==> src/rtl/lc3_pkg.sv <==
// Shared encodings for the LC-3 datapath: control mux codes, memory FSM states
// and bit positions inside the GATE and LD control vectors.
package lc3_pkg;

    typedef enum logic [1:0] {
        ALU_ADD  = 2'd0,
        ALU_AND  = 2'd1,
        ALU_NOT  = 2'd2,
        ALU_PASS = 2'd3
    } aluk_e;

    typedef enum logic [1:0] {
        PC_BUS   = 2'd0,
        PC_ADDER = 2'd1,
        PC_INC   = 2'd2,
        PC_HOLD  = 2'd3
    } pcmux_e;

    typedef enum logic [1:0] {
        A2_OFF11 = 2'd0,
        A2_OFF9  = 2'd1,
        A2_OFF6  = 2'd2,
        A2_ZERO  = 2'd3
    } addr2mux_e;

    typedef enum logic [1:0] {
        ST_IDLE = 2'd0,
        ST_REQ  = 2'd1,
        ST_DONE = 2'd2
    } mem_state_e;

    localparam int GATE_MDR    = 3;
    localparam int GATE_PC     = 2;
    localparam int GATE_MARMUX = 1;
    localparam int GATE_ALU    = 0;

    localparam int LD_MAR = 6;
    localparam int LD_MDR = 5;
    localparam int LD_IR  = 4;
    localparam int LD_PC  = 3;
    localparam int LD_BEN = 2;
    localparam int LD_CC  = 1;
    localparam int LD_REG = 0;

    localparam logic [2:0] NZP_RESET = 3'b010;

endpackage

==> src/rtl/lc3_mem_ctrl.sv <==
// Memory handshake controller: IDLE -> REQ -> DONE with a bounded wait for ACK.
// A read completion is flagged to the datapath so MDR can capture the read data.
module lc3_mem_ctrl
    import lc3_pkg::*;
#(
    parameter int TIMEOUT = 15
) (
    input  logic clk,
    input  logic rst_n,
    input  logic start,
    input  logic we,
    input  logic ack,
    output logic req,
    output logic busy,
    output logic done,
    output logic timeout,
    output logic rd_done
);

    localparam int CNT_W = $clog2(TIMEOUT + 1);
    localparam logic [CNT_W-1:0] CNT_LAST = CNT_W'(TIMEOUT - 1);

    mem_state_e       state;
    mem_state_e       state_nxt;
    logic [CNT_W-1:0] wait_cnt;
    logic             we_q;
    logic             timeout_q;
    logic             expire;

    // ACK on the last allowed cycle wins over the timeout.
    assign expire = (state == ST_REQ) && !ack && (wait_cnt == CNT_LAST);

    always_ff @(posedge clk or negedge rst_n) begin
        if (!rst_n) begin
            state <= ST_IDLE;
        end else begin
            state <= state_nxt;
        end
    end

    always_comb begin
        state_nxt = state;
        case (state)
            ST_IDLE: if (start) state_nxt = ST_REQ;
            ST_REQ: begin
                if (ack) begin
                    state_nxt = ST_DONE;
                end else if (expire) begin
                    state_nxt = ST_IDLE;
                end
            end
            ST_DONE: state_nxt = ST_IDLE;
            default: state_nxt = ST_IDLE;
        endcase
    end

    always_ff @(posedge clk or negedge rst_n) begin
        if (!rst_n) begin
            wait_cnt  <= '0;
            we_q      <= 1'b0;
            timeout_q <= 1'b0;
        end else begin
            timeout_q <= expire;
            if (state == ST_IDLE && start) begin
                wait_cnt <= '0;
                we_q     <= we;
            end else if (state == ST_REQ && !ack) begin
                wait_cnt <= wait_cnt + CNT_W'(1);
            end
        end
    end

    always_comb begin
        req     = (state == ST_REQ);
        busy    = (state == ST_REQ);
        done    = (state == ST_DONE);
        timeout = timeout_q;
        rd_done = (state == ST_REQ) && ack && !we_q;
    end

endmodule

==> src/rtl/lc3_datapath_p.sv <==
// LC-3 datapath: shared bus, register file, ALU, address adder, PC/MAR/MDR/IR,
// condition codes and branch enable, with a timed memory handshake.
module lc3_datapath_p
    import lc3_pkg::*;
#(
    parameter int WIDTH   = 16,
    parameter int TIMEOUT = 15
) (
    input  logic             Clk,
    input  logic             Reset,
    input  logic [3:0]       GATE,
    input  logic [6:0]       LD,
    input  logic [1:0]       PCMUX,
    input  logic [1:0]       ADDR2MUX,
    input  logic             ADDR1MUX,
    input  logic [1:0]       ALUK,
    input  logic             DRMUX,
    input  logic             SR1MUX,
    input  logic             SR2MUX,
    input  logic             MEM_START,
    input  logic             MEM_WE,
    input  logic             MEM_ACK,
    input  logic [WIDTH-1:0] MEM_RDATA,
    output logic [WIDTH-1:0] MAR,
    output logic [WIDTH-1:0] MDR,
    output logic [WIDTH-1:0] IR,
    output logic [WIDTH-1:0] PC,
    output logic [WIDTH-1:0] BUS,
    output logic             MEM_REQ,
    output logic [WIDTH-1:0] MEM_ADDR,
    output logic [WIDTH-1:0] MEM_WDATA,
    output logic             MEM_BUSY,
    output logic             MEM_DONE,
    output logic             MEM_TIMEOUT,
    output logic             BEN,
    output logic             BUS_CONFLICT,
    output logic [2:0]       NZP
);

    logic [WIDTH-1:0] regs [8];
    logic [2:0]       dr;
    logic [2:0]       sr1;
    logic [WIDTH-1:0] sr1_val;
    logic [WIDTH-1:0] sr2_val;
    logic [WIDTH-1:0] alu_out;
    logic [WIDTH-1:0] addr1;
    logic [WIDTH-1:0] addr2;
    logic [WIDTH-1:0] adder_out;
    logic             rd_done;

    function automatic logic [2:0] cc_of(input logic [WIDTH-1:0] v);
        if (v[WIDTH-1]) begin
            return 3'b100;
        end else if (v == '0) begin
            return 3'b010;
        end
        return 3'b001;
    endfunction

    lc3_mem_ctrl #(.TIMEOUT(TIMEOUT)) u_mem_ctrl (
        .clk     (Clk),
        .rst_n   (Reset),
        .start   (MEM_START),
        .we      (MEM_WE),
        .ack     (MEM_ACK),
        .req     (MEM_REQ),
        .busy    (MEM_BUSY),
        .done    (MEM_DONE),
        .timeout (MEM_TIMEOUT),
        .rd_done (rd_done)
    );

    assign MEM_ADDR  = MAR;
    assign MEM_WDATA = MDR;

    assign dr      = DRMUX ? 3'd7 : IR[11:9];
    assign sr1     = SR1MUX ? IR[8:6] : IR[11:9];
    assign sr1_val = regs[sr1];
    assign sr2_val = SR2MUX ? WIDTH'($signed(IR[4:0])) : regs[IR[2:0]];

    always_comb begin
        alu_out = '0;
        case (aluk_e'(ALUK))
            ALU_ADD:  alu_out = sr1_val + sr2_val;
            ALU_AND:  alu_out = sr1_val & sr2_val;
            ALU_NOT:  alu_out = ~sr1_val;
            ALU_PASS: alu_out = sr1_val;
            default:  alu_out = '0;
        endcase
    end

    assign addr1 = ADDR1MUX ? PC : sr1_val;

    always_comb begin
        addr2 = '0;
        case (addr2mux_e'(ADDR2MUX))
            A2_OFF11: addr2 = WIDTH'($signed(IR[10:0]));
            A2_OFF9:  addr2 = WIDTH'($signed(IR[8:0]));
            A2_OFF6:  addr2 = WIDTH'($signed(IR[5:0]));
            A2_ZERO:  addr2 = '0;
            default:  addr2 = '0;
        endcase
    end

    assign adder_out = addr1 + addr2;

    // Two or more drivers is a control error: the bus is forced to zero.
    always_comb begin
        BUS_CONFLICT = |(GATE & (GATE - 4'd1));
        BUS          = '0;
        if (!BUS_CONFLICT) begin
            if (GATE[GATE_MDR]) begin
                BUS = MDR;
            end else if (GATE[GATE_PC]) begin
                BUS = PC;
            end else if (GATE[GATE_MARMUX]) begin
                BUS = adder_out;
            end else if (GATE[GATE_ALU]) begin
                BUS = alu_out;
            end
        end
    end

    always_ff @(posedge Clk or negedge Reset) begin
        if (!Reset) begin
            for (int i = 0; i < 8; i++) begin
                regs[i] <= '0;
            end
        end else if (LD[LD_REG]) begin
            regs[dr] <= BUS;
        end
    end

    always_ff @(posedge Clk or negedge Reset) begin
        if (!Reset) begin
            MAR <= '0;
            MDR <= '0;
            IR  <= '0;
            PC  <= '0;
            NZP <= NZP_RESET;
            BEN <= 1'b0;
        end else begin
            if (LD[LD_MAR]) MAR <= BUS;
            if (rd_done) begin
                MDR <= MEM_RDATA;
            end else if (LD[LD_MDR]) begin
                MDR <= BUS;
            end
            if (LD[LD_IR]) IR <= BUS;
            if (LD[LD_PC]) begin
                case (pcmux_e'(PCMUX))
                    PC_BUS:   PC <= BUS;
                    PC_ADDER: PC <= adder_out;
                    PC_INC:   PC <= PC + WIDTH'(1);
                    PC_HOLD:  PC <= PC;
                    default:  PC <= PC;
                endcase
            end
            if (LD[LD_CC]) NZP <= cc_of(BUS);
            // Uses the condition codes held before this edge.
            if (LD[LD_BEN]) BEN <= |(IR[11:9] & NZP);
        end
    end

endmodule

==> config.mk <==
export PLATFORM = ihp-sg13g2
export DESIGN_NAME = lc3_datapath_p
export DESIGN_NICKNAME = d
export VERILOG_FILES = /design/src/rtl/lc3_pkg.sv /design/src/rtl/lc3_mem_ctrl.sv /design/src/rtl/lc3_datapath_p.sv
export SDC_FILE = /design/constraint.sdc
export NUM_CORES = 1
export LEC_CHECK = 0
export BUFFER_PORTS_ARGS = -buffer_cell sg13g2_buf_4
export CAP_MARGIN = 15
export CORE_MARGIN = 30
export CORE_UTILIZATION = 61
export DETAILED_ROUTE_END_ITERATION = 10
export GPL_TIMING_DRIVEN = 1
export PLACE_DENSITY = 0.86
export SLEW_MARGIN = 5
export SYNTH_ARGS = -nofsm -noshare
export SYNTH_HDL_FRONTEND = slang
export SYNTH_SLANG_ARGS = --single-unit
==> constraint.sdc <==
create_clock -name Clk -period 3.65 [get_ports Clk]
set_input_delay 0.1825 -clock Clk [delete_from_list [all_inputs] [get_ports Clk]]
set_output_delay 0.1825 -clock Clk [all_outputs]
set_load 0.05 [all_outputs]
==> Word-level counts from Yosys, hierarchy flattened <==
Index checks and enable logic that the tools add are counted.
{ "word_totals": {"register_bits": 204, "output_inout_bits": 121} }
{ "classes": {"addsub": 5, "n_lt_le_gt_ge": 4, "n_eq_ne": 14, "muxes": 35, "bitwise": 8, "n_reduce_logical": 19} }
{ "ops": {"columns": ["cell", "count"], "rows": [
  ["2-to-1 mux 16 bit", 14],
  ["bitwise mux 128 bit", 1],
  ["one-hot mux 16 bit (4 select lines)", 2],
  ["binary-select mux 16 bit (select 3 bit)", 2],
  ["demux 16 bit (select 3 bit)", 1],
  ["one-hot mux 16 bit (3 select lines)", 1],
  ["adder 16 bit", 2],
  ["adder 16 x 1 -> 16 bit, second input constant", 1],
  ["bitwise AND 16 bit", 1],
  ["zero test 16 bit", 1],
  ["inverter 16 bit", 1],
  ["2-to-1 mux 3 bit", 5],
  ["== test 2 bit, second input constant", 7],
  ["greater-or-equal comparator 4 bit, second input constant", 3],
  ["inverter 3 -> 4 bit", 3],
  ["== test 2 x 1 -> 1 bit, second input constant", 4],
  ["zero test 2 bit", 4],
  ["2-to-1 mux 4 bit", 2],
  ["logical AND 1 bit", 6],
  ["2-to-1 mux 2 bit", 3],
  ["adder 4 x 1 -> 4 bit, second input constant", 1],
  ["bitwise AND 4 bit", 1],
  ["== test 4 bit, second input constant", 1],
  ["less-than comparator 4 x 1 -> 1 bit, second input constant", 1],
  ["12 further kinds", 17]
]} }

==> Depth between registers and ports, before layout <==
Gate-level depths: netlist of the first run.
{ "logic_depth": {"word_depth": 17, "ltp_mapped": 29, "ltp_nobuf": 19} }

==> Modules after synthesis <==
Synthesis of the first run repeated with hierarchy kept, for this count alone.
{ "hier_totals": {"hier_cells": 1757, "area_unflattened_um2": 26602.7} }
{ "by_module_without_submodules": {"columns": ["mod", "instances", "cells_per_inst", "area_each_um2", "seq_area_each_um2"], "rows": [
  ["lc3_datapath_p", 1, 1719, 25900.5, 9601.8],
  ["lc3_mem_ctrl", 1, 38, 702.2, 391.9]
]} }

==> Worst setup path before layout of the first run <==
Ideal clock, no wire load.
{ "synth_path": {"path_type": "register to output", "start": "register IR[11]", "end": "output port BUS[15]", "arrival_ps": 3186, "slack_ps": 282, "stages_incl_launch_ff": 29, "n_path_buf": 10, "path_cell_list": "dfrbpq_1 > buf_8 > nor2b_2 > buf_4 > or2_1 > buf_8 > mux4_1 > and3_1 > or3_1 > buf_2 > a21oi_1 > or4_1 > buf_2 > o21ai_1 > a221oi_1 > buf_2 > o21ai_1 > a21o_1 > buf_4 > and2_1 > buf_4 > mux2_1 > xnor2_1 > a21oi_1 > nor3_1 > nor2_2 > buf_8 > buf_16 > inv_1"} }
{ "synth_between": {"elab_chain_cells": 12, "word_cells_on_any_way": 16, "cone_classes": "add/sub: 2; mux: 11; bitwise: 3"} }
{ "synth_rtl": {"columns": ["element", "line", "source"], "rows": [
  ["start, declared", "lc3_datapath_p.sv:26", "output logic [WIDTH-1:0] IR,"],
  ["start signal, assigned", "lc3_datapath_p.sv:138", "IR <= '0;"],
  ["start signal, assigned", "lc3_datapath_p.sv:149", "if (LD[LD_IR]) IR <= BUS;"],
  ["2-to-1 mux 3 bit *", "lc3_datapath_p.sv:77", "assign sr1 = SR1MUX ? IR[8:6] : IR[11:9];"],
  ["inverter 3 -> 4 bit (not written as such) *", "lc3_datapath_p.sv:78", "assign sr1_val = regs[sr1];"],
  ["binary-select mux 16 bit (select 3 bit) *", "lc3_datapath_p.sv:78", null],
  ["2-to-1 mux 16 bit (not written as such) * (2 in series)", "lc3_datapath_p.sv:78", null],
  ["adder 16 bit, or another cell as far along", "lc3_datapath_p.sv:84", "ALU_ADD: alu_out = sr1_val + sr2_val;"],
  ["one-hot mux 16 bit (4 select lines)", "lc3_datapath_p.sv:83", "case (aluk_e'(ALUK))"],
  ["2-to-1 mux 16 bit", "lc3_datapath_p.sv:118", "end else if (GATE[GATE_ALU]) begin"],
  ["2-to-1 mux 16 bit *", "lc3_datapath_p.sv:116", "end else if (GATE[GATE_MARMUX]) begin"],
  ["2-to-1 mux 16 bit *", "lc3_datapath_p.sv:114", "end else if (GATE[GATE_PC]) begin"],
  ["2-to-1 mux 16 bit *", "lc3_datapath_p.sv:112", "if (GATE[GATE_MDR]) begin"],
  ["2-to-1 mux 16 bit *", "lc3_datapath_p.sv:111", "if (!BUS_CONFLICT) begin"],
  ["end, declared", "lc3_datapath_p.sv:28", "output logic [WIDTH-1:0] BUS,"]
]} }
Mark *: on every way between the ends. The rest lies on a longest branch, timed or not. The select of a mux whose other input is x is not followed.

==> Worst setup path in the final report of the first run <==
{ "layout_path": {"start": "register IR[11]", "end": "output port BUS[13]"} }
The elaborated chain is that of the path after synthesis.

==> flow_summary.toml, run 1 <==
[worst_setup_path]
cp_max_fo = 8
worst_ep_required_time_ns = 3.47
critPathCaptureType = "primary output"
startpoint_type = "flop"
crit_arrival_ns = 3.51
critical_path_class = "reg2out"

[floorplanning]
taps = 0
initial_core_util_pct = 61.63
io_pins = 163
die_area_um2 = 72720
rows = 55
die_w_um = 269.7
dieHeight_um = 269.7
core_um2 = 43510

[grt]
overflow = 0
grt_max_degree = 9
grt_use_total_pct = 12.11
first_global_vias = 13338
grt_pass1_wl_um = 102700
antenna_found_initial = 0

[timing]
finalCritPeriodShare_pct = 101.2
hold_viol = 0
max_freq_ghz = 0.2707
timing.final.ws_setup_ns = -0.04443
worst_pin_slew_ns = 0.7882
maxSlewViolCount = 0
drv_fanout = 0
setup_violations = 4
hold_slack_ns = 0.04274
fin_skew_ns = 0.01634
relSlewSlack_pct = 68.56
post-route-min-period_ns = 3.694
grt_setup_unrepaired = "yes"

[run_status]
run_status = "finished, violations left"
violations = "setup timing"

[routing]
wirelength_um = 71580
viasPerCell = 7.477
drc = 0
drtAntennaViolNets = 0
firstDrtPassIters = 5
drt-initial-drc-count = 1496
via_count = 14708
routedWlPerCell_um = 36.39

[finish]
fin_util_pct = 71.91
stdcell_count = 1967
drive_above_1_share_pct = 15.81
nets = 2008
area_growth_pct = 16.67
layout_common_cells = "243 x buf_1, 198 x dfrbpq_1, 161 x buf_4"
n_antenna_cell = 0
final_common_cell = "buf_1"

[logic_synthesis]
ys_ff_latch = 204
syn_inst = 1707
mappedNetlistArea_um2 = 26820
yosysUniqueCellTypes = 38
avgSynthCellArea_um2 = 15.71
ys_warn_count = 1
yosysSeqAreaShare_pct = 37.27
synth_fp_nets = 1749
synthFlopType = "dfrbpq_1"

[placement]
pre_cts_slack_ns = -0.06700
dp_cells = 1840
gp_congestion = 0.5718
io_buffer_count = 162
place_hpwl_um = 54540

[run]
cap_violations = 0

[cts]
cts.sinks = 204
ctsLongestPathBuffers = 3
htree_levels = 2
cts_tree = "built"
clk_pin_slew_ns = 0.03
cts_inserted_buffers = 31
clk_latency_ns = 0.31
root_buffer = "buf_8"

[power_and_ir_drop]
power_mw = 9.056
intPower_mw = 6.297
switching_share_pct = 30.45
power.density_nw_per_um2 = 289.4
pwr-share-clk_pct = 20.7
peakVddDrop_mv = 10.76
p_sw_mw = 2.757
seq_power_share_pct = 45.3
comb_power_share_pct = 34.0
p_leak_nw = 1027

[min_path]
hold_class = "in2reg"
## worst paths after layout
path / from / end / slack [ns] / cells after the start
hold / removal: MEM_RDATA[8] / MDR[8] / 0.04 / 3
max in group asynchronous: Reset / regs[33] / 2.45 / 6
setup reg to reg: IR[11] / PC[13] / -0.02 / 27
min in group asynchronous: Reset / MAR[10] / 0.12 / 1
hold reg to reg: regs[13] / regs[13] / 0.31 / 2
setup / recovery: IR[11] / BUS[13] / -0.04 / 23
## cell usage after synthesis (16+ instances only)
master	n	area (um2)
and2_1	25	226.8
nor2b_1	40	362.9
nand2_1	103	747.5
buf_2	36	326.6
buf_1	182	1321
a221oi_1	41	595.1
mux2_1	159	2885
nand3_1	35	317.5
nand2b_1	43	390.1
o21ai_1	123	1116
or2_1	40	362.9
mux4_1	51	1943
buf_4	16	232.2
xnor2_1	25	362.9
inv_1	61	332.0
nor3_1	44	399.2
nor2_1	157	1139
dfrbpq_1	204	9994
a22oi_1	50	542.4
a21o_1	35	444.5
a21oi_1	135	1225
## critical path, stage by stage (launching register included)
cell and delay, ns:
dfrbpq_2 0.22, nor2b_2 0.21, buf_2 0.14, a22oi_1 0.08
o21ai_1 0.09, a22oi_1 0.19, or4_1 0.22, nand4_1 0.06
buf_2 0.11, nand4_1 0.16, a221oi_1 0.20, o21ai_1 0.11
buf_2 0.10, nand3_1 0.08, nand3_1 0.16, buf_2 0.12
buf_2 0.08, a221oi_1 0.18, or2_1 0.12, nand4_1 0.10
a21o_1 0.14, a21o_2 0.17, inv_4 0.05, buf_16 0.08
## metal layers
| metal | vias to the layer above | global-route usage, % | wire length [um] |
|---|---|---|---|
| Metal2 | 6852 | 31.24 | 34920 |
| Metal3 | 1150 | 17.79 | 28870 |
| Metal4 | 38 | 0.9545 | 7531 |
| Metal5 | - | 0 | 252 |
| Metal1 | 6668 | - | - |
## final cells by class
type,count,area [um2]
clock buffer,33,1388
sequential,204,10000
fill,1811,12220
inverter,63,375.6
timing repair buffer,473,5227
multi-input combinational,1193,14280
clock inverter,1,10.89
## through the flow
step	instance area [um2]	TNS [ns]
finish	31290	-0.1007
global route	31290	-4.426
CTS	30300	-0.04486
detailed placement	28610	-0.6996
global placement	28610	0
floorplan	26820	0
## flip-flops by register name, indices dropped and copies added (netlist names)
| name | count |
|---|---|
| BEN | 1 |
| IR | 16 |
| MAR | 16 |
| MDR | 16 |
| NZP | 3 |
| PC | 16 |
| regs | 128 |
| u_mem_ctrl.state | 2 |
| u_mem_ctrl.timeout | 1 |
| u_mem_ctrl.wait_cnt | 4 |
| u_mem_ctrl.we_q | 1 |
## cell families after synthesis
group	synth area share (%)
and+or+nand+nor	17.66
AOI/OAI and AO/OA	15.22
buffers and inverters	9.784
muxes	18.01
DFF	37.27
xor gates and xnor gates	2.057
## repair_timing
item | CTS | global route
setup buffers | 30 | 63
hold buffers | 0 | 1
setup endpoints to repair | 32 | 77
gates resized for setup | 19 | 83
hold endpoints to repair | 0 | 1
pin swaps | 23 | 71
## power by group through the flow
stage	clock network (mW)	registers [mW]	logic [mW]
detailed placement	0	4.10	2.81
floorplan	0	4.15	1.92
CTS	1.88	4.08	2.88
finish	1.88	4.10	3.08
global placement	0	4.08	2.73
global route	1.96	4.14	3.26
(Power assumes the default switching activity.)
==> inputs of run 2 (changes only) <==
--- a/config.mk
+++ b/config.mk
@@ -9,9 +9,12 @@
 export CAP_MARGIN = 15
 export CORE_MARGIN = 30
 export CORE_UTILIZATION = 61
+export CTS_CLUSTER_DIAMETER = 50
 export DETAILED_ROUTE_END_ITERATION = 10
 export GPL_TIMING_DRIVEN = 1
 export PLACE_DENSITY = 0.86
+export RECOVER_POWER = 25
+export SKIP_CTS_REPAIR_TIMING = 1
 export SLEW_MARGIN = 5
 export SYNTH_ARGS = -nofsm -noshare
 export SYNTH_HDL_FRONTEND = slang
==> run 2 against run 1 <==
The flow still finishes with violations (setup timing). Final cell count up 1.7%. Register-to-register slack worse by 0.11 ns. Sequential share of layout area down 0.61 points. Worst setup slack worse by 0.19 ns. Core utilization up 1.4 points. Largest power group unchanged.
==> flow_summary.toml, run 2 (synthesis results as in run 1) <==
[floorplanning]
die_area_um2 = 72720
die_w_um = 269.7
rows = 55
initial_core_util_pct = 61.63
taps = 0
io_pins = 163
core_um2 = 43510
dieHeight_um = 269.7

[run]
cap_violations = 0

[finish]
final_area_um2 = 31880
area_growth_pct = 18.86
top_register = "regs"
final_common_cell = "buf_1"
fin_util_pct = 73.26
nets = 2028
n_antenna_cell = 0
fillCellCount = 1750
largest_reg_flops = 128
layout_common_cells = "257 x buf_1, 201 x dfrbpq_1, 164 x buf_4"
drive_above_1_share_pct = 16.35

[timing]
max_freq_ghz = 0.2577
hold_viol = 0
maxSlewViolCount = 0
drv_fanout = 0
finalCritPeriodShare_pct = 106.3
worst_pin_slew_ns = 0.8025
timing.final.ws_setup_ns = -0.2307
setup_violations = 29
fin_skew_ns = 0.01559
post-route-min-period_ns = 3.881
hold_slack_ns = 0.05581
grt_setup_unrepaired = "yes"
relSlewSlack_pct = 68.00

[cts]
htree_levels = 3
cts_inserted_buffers = 39
root_buffer = "buf_8"
cts.sinks = 204
cts_tree = "built"
ctsLongestPathBuffers = 3
clk_latency_ns = 0.30
clk_pin_slew_ns = 0.03

[placement]
io_buffer_count = 162
postPlaceCellArea_um2 = 28610
place_hpwl_um = 54540
gp_congestion = 0.5718
pre_cts_slack_ns = -0.06700

[worst_setup_path]
cp_max_fo = 7
worst_ep_required_time_ns = 3.47
cp_slowest_cell = "dfrbpq_2"
startpoint_type = "flop"
worstPathCellList = "nor2b_2, a22oi_1, o21ai_1, a22oi_1, or4_1, nand4_1, buf_4, nand4_1, a221oi_1, o21ai_1, buf_2, nand3_1, buf_1, nand4_1, o21ai_1, buf_1, and3_1, nor4_2, a221oi_1, nor2b_2, nor2_2, inv_2, buf_8"
critPathCaptureType = "primary output"
critical_path_class = "reg2out"
crit_buf_inv = 6
crit_arrival_ns = 3.70
critPathTopFamily = "simple AND/OR/NAND/NOR gates"
cp_slowest_stage_delay_ns = 0.23

[grt]
overflow = 0
first_global_vias = 13251
grt_pass1_wl_um = 102300
grt_use_total_pct = 12.13
antenna_found_initial = 0
grt_max_degree = 9

[power_and_ir_drop]
power.density_nw_per_um2 = 301.0
p_leak_nw = 1007
peakVddDrop_mv = 3.432
power_mw = 9.596

[routing]
wirelength_um = 72990
routedWlPerCell_um = 36.49
via_count = 14903
metal2_length_um = 35560
dr_wl_metal4_um = 8236
viasPerCell = 7.452
drt-initial-drc-count = 1579
drtAntennaViolNets = 0
metal3_length_um = 28830
firstDrtPassIters = 5
drc = 0

[run_status]
violations = "setup timing"
run_status = "finished, violations left"

[min_path]
hold_class = "in2reg"
## run 2: cell types whose count changed in the layout (fill, tap and decap cells not counted), moves of 6 or more
cell	delta
inv_1	+6
a21oi_2	+6
buf_1	+14
buf_16	+7
a21oi_1	-6
## run 2: path summary, 6_finish.rpt
check / slack [ns] / cells past startpoint / from / end
max in group asynchronous: 2.15 / 6 / Reset / IR[3]
min: 0.06 / 3 / MEM_RDATA[2] / MDR[2]
min reg2reg: 0.30 / 2 / regs[14] / regs[14]
max reg2reg: -0.13 / 25 / IR[11] / regs[124]
min in group asynchronous: 0.28 / 1 / Reset / MAR[10]
max: -0.23 / 23 / IR[11] / BUS[15]
## run 2: where the power goes
group | switching (mW) | total, mW | internal, mW
clock network | 0.758 | 2.38 | 1.62
registers | 0.365 | 4.10 | 3.73
logic | 1.76 | 3.12 | 1.36
## run 2: per-stage QoR
step | setup TNS [ns] | std cells
after floorplan | 0 | 1707
after global placement | 0 | 1840
after detailed placement | -0.6996 | 1840
after CTS | -2.817 | 1895
after global routing | -13.57 | 2000
final | -2.547 | 2000
## run 2: worst register-to-register path: stages, from the launching register on
cell,delay (ns)
dfrbpq_2,0.23
nor2b_2,0.21
a22oi_1,0.16
o21ai_1,0.19
a22oi_1,0.17
or4_1,0.23
nand4_1,0.06
buf_4,0.11
nand4_1,0.18
a221oi_1,0.23
o21ai_1,0.13
buf_2,0.10
nand3_1,0.09
nand3_1,0.18
buf_1,0.13
buf_2,0.08
a221oi_1,0.16
or3_1,0.12
nand3_1,0.13
a221oi_1,0.18
buf_2,0.13
buf_8,0.09
buf_1,0.09
buf_2,0.11
buf_8,0.08
mux2_1,0.08
## run 2: layer usage
metal | vias up | part of all wire, % | GRT usage [%]
Metal4 | 49 | 11 | 0.9782
Metal1 | 6707 | - | -
Metal5 | - | 0.50 | 0
Metal2 | 6963 | 49 | 31.46
Metal3 | 1184 | 39 | 17.66
## run 2: area by class of cell
cell class / instances / area [um2] / share of cell area (%)
clock buffers: 45 / 1845 / 5.789
clock inverters: 10 / 63.50 / 0.1992
inverters: 63 / 377.4 / 1.184
multi-input cells: 1193 / 14310 / 44.91
flip-flops and latches: 204 / 9999 / 31.37
repair buffers: 485 / 5276 / 16.55
==> inputs of run 3 (changes only) <==
==> constraint.sdc (replaced) <==
create_clock -name Clk -period 4.2 [get_ports Clk]
set_input_delay 0.21 -clock Clk [delete_from_list [all_inputs] [get_ports Clk]]
set_output_delay 0.21 -clock Clk [all_outputs]
set_load 0.05 [all_outputs]
==> run 3 against run 2 <==
Core utilization is 3.6 points lower. Largest cell class unchanged. Critical endpoint unchanged. Non-clock buffer count fell by 111. Sequential power shrank 13%. Total power fell by 16%. Largest power group unchanged. Sequential share of layout area up 1.6 points. Sequential cell count stayed put. Die area did not move. Final cell count down 5.5%. Count of clock-buffer cells in the layout up 1. The run now ends clean.
==> flow_summary.toml, run 3 (synthesis results as in run 1) <==
[worst_setup_path]
cp_slowest_cell = "a221oi_1"
crit_arrival_ns = 3.87
path_common_cell = "a221oi_1"
critPathTopFamily = "compound AO/OA/AOI/OAI gates"
critical_path_class = "reg2out"
critPathCaptureType = "primary output"
crit_buf_inv = 7
worstPathCellList = "buf_1, buf_1, or2_1, a22oi_1, o21ai_1, a22oi_1, or4_1, nand4_1, buf_4, nand4_1, a221oi_1, o21ai_1, buf_1, nand3_1, nand3_1, buf_4, a221oi_1, a221oi_1, nor4_2, a221oi_1, nor2b_2, nor2_2, inv_1, buf_4"
cp_slowest_stage_delay_ns = 0.25
cp_max_fo = 7
worst_ep_required_time_ns = 3.99
startpoint_type = "flop"

[timing]
worst_pin_slew_ns = 0.5827
fin_setup_tns_ns = 0
hold_slack_ns = 0.06513
hold_viol = 0
maxSlewViolCount = 0
finalCritPeriodShare_pct = 97.23
max_freq_ghz = 0.2449
post-route-min-period_ns = 4.084
fin_skew_ns = 0.01179
drv_fanout = 0
setup_violations = 0
relSlewSlack_pct = 76.76

[routing]
drtAntennaViolNets = 0
drt-initial-drc-count = 1398
viasPerCell = 7.520
routedWlPerCell_um = 36.37
wirelength_um = 68740
firstDrtPassIters = 5
via_count = 14213
drc = 0

[floorplanning]
taps = 0
rows = 55
initial_core_util_pct = 61.63
core_um2 = 43510
die_area_um2 = 72720
dieHeight_um = 269.7
die_w_um = 269.7
io_pins = 163

[power_and_ir_drop]
power.density_nw_per_um2 = 267.6
switching_share_pct = 29.67
p_leak_nw = 1058
seq_power_share_pct = 44.1
p_sw_mw = 2.405
pwr-share-clk_pct = 25.4
comb_power_share_pct = 30.5
peakVddDrop_mv = 3.424
intPower_mw = 5.699
power_mw = 8.105

[grt]
grt_pass1_wl_um = 101500
overflow = 0
grt_max_degree = 9
grt_use_total_pct = 12.04
antenna_found_initial = 0
first_global_vias = 13168

[placement]
gp_congestion = 0.5613
io_buffer_count = 162
postPlaceCellArea_um2 = 28280
place_hpwl_um = 53170

[finish]
nets = 1918
final_area_um2 = 30290
fin_util_pct = 69.62
n_antenna_cell = 0
largest_reg_flops = 128
top_register = "regs"
area_growth_pct = 12.96
final_common_cell = "buf_1"
drive_above_1_share_pct = 12.70
layout_common_cells = "210 x buf_1, 203 x dfrbpq_1, 159 x mux2_1"

[run]
cap_violations = 0

[cts]
clk_pin_slew_ns = 0.02
htree_levels = 3
root_buffer = "buf_8"
clk_latency_ns = 0.30
cts_inserted_buffers = 40
cts.sinks = 204
cts_tree = "built"
ctsLongestPathBuffers = 3

[run_status]
run_status = "finished clean"

[min_path]
hold_class = "in2reg"
==> run 3: cell types whose count changed in the layout (fill, tap and decap cells not counted), sizes merged <==
cell / before / now
buf: 529 / 420
dlygate4sd3: 1 / 0
==> run 3: cell type report <==
cell class,count,area (um2)
flip-flops and latches,204,9996
clock buffers,46,1847
repair buffers,374,3827
clock inverters,10,68.95
fillers,1931,13220
inverters,63,352.0
multi-input cells,1193,14200
==> run 3: per-stage QoR <==
stage | setup slack (ns) | instances
after floorplan | 0.8043 | 1707
after global placement | 0.4739 | 1811
after detailed placement | 0.3237 | 1811
after CTS | 0.05602 | 1867
after global routing | -0.1277 | 1890
final | 0.1164 | 1890
==> run 3: worst paths after layout <==
kind / from / endpoint / slack, ns / cells after the start
worst min-delay path: MEM_ACK / u_mem_ctrl.timeout / 0.07 / 2
worst max-delay path: IR[7] / BUS[15] / 0.12 / 24
max in group asynchronous: Reset / regs[71] / 2.66 / 6
min in group asynchronous: Reset / regs[124] / 0.24 / 1
worst min register to register: u_mem_ctrl.state[1] / u_mem_ctrl.timeout / 0.30 / 1
worst max register to register: IR[7] / MAR[15] / 0.32 / 24
==> run 3: power by group through the flow <==
stage / combinational [mW] / clock (mW) / sequential [mW]
after detailed placement: 2.39 / 0 / 3.57
after floorplan: 1.67 / 0 / 3.61
after global placement: 2.32 / 0 / 3.55
final: 2.47 / 2.06 / 3.57
after global routing: 2.64 / 2.13 / 3.61
after CTS: 2.42 / 2.06 / 3.57
==> run 3: metal layers <==
metal / GRT usage (%) / vias to the layer above / wire (um)
Metal4: 1.328 / 42 / 7226
Metal5: 0.02365 / - / 312
Metal3: 17.37 / 1023 / 27710
Metal2: 31.04 / 6659 / 33500
Metal1: - / 6489 / -
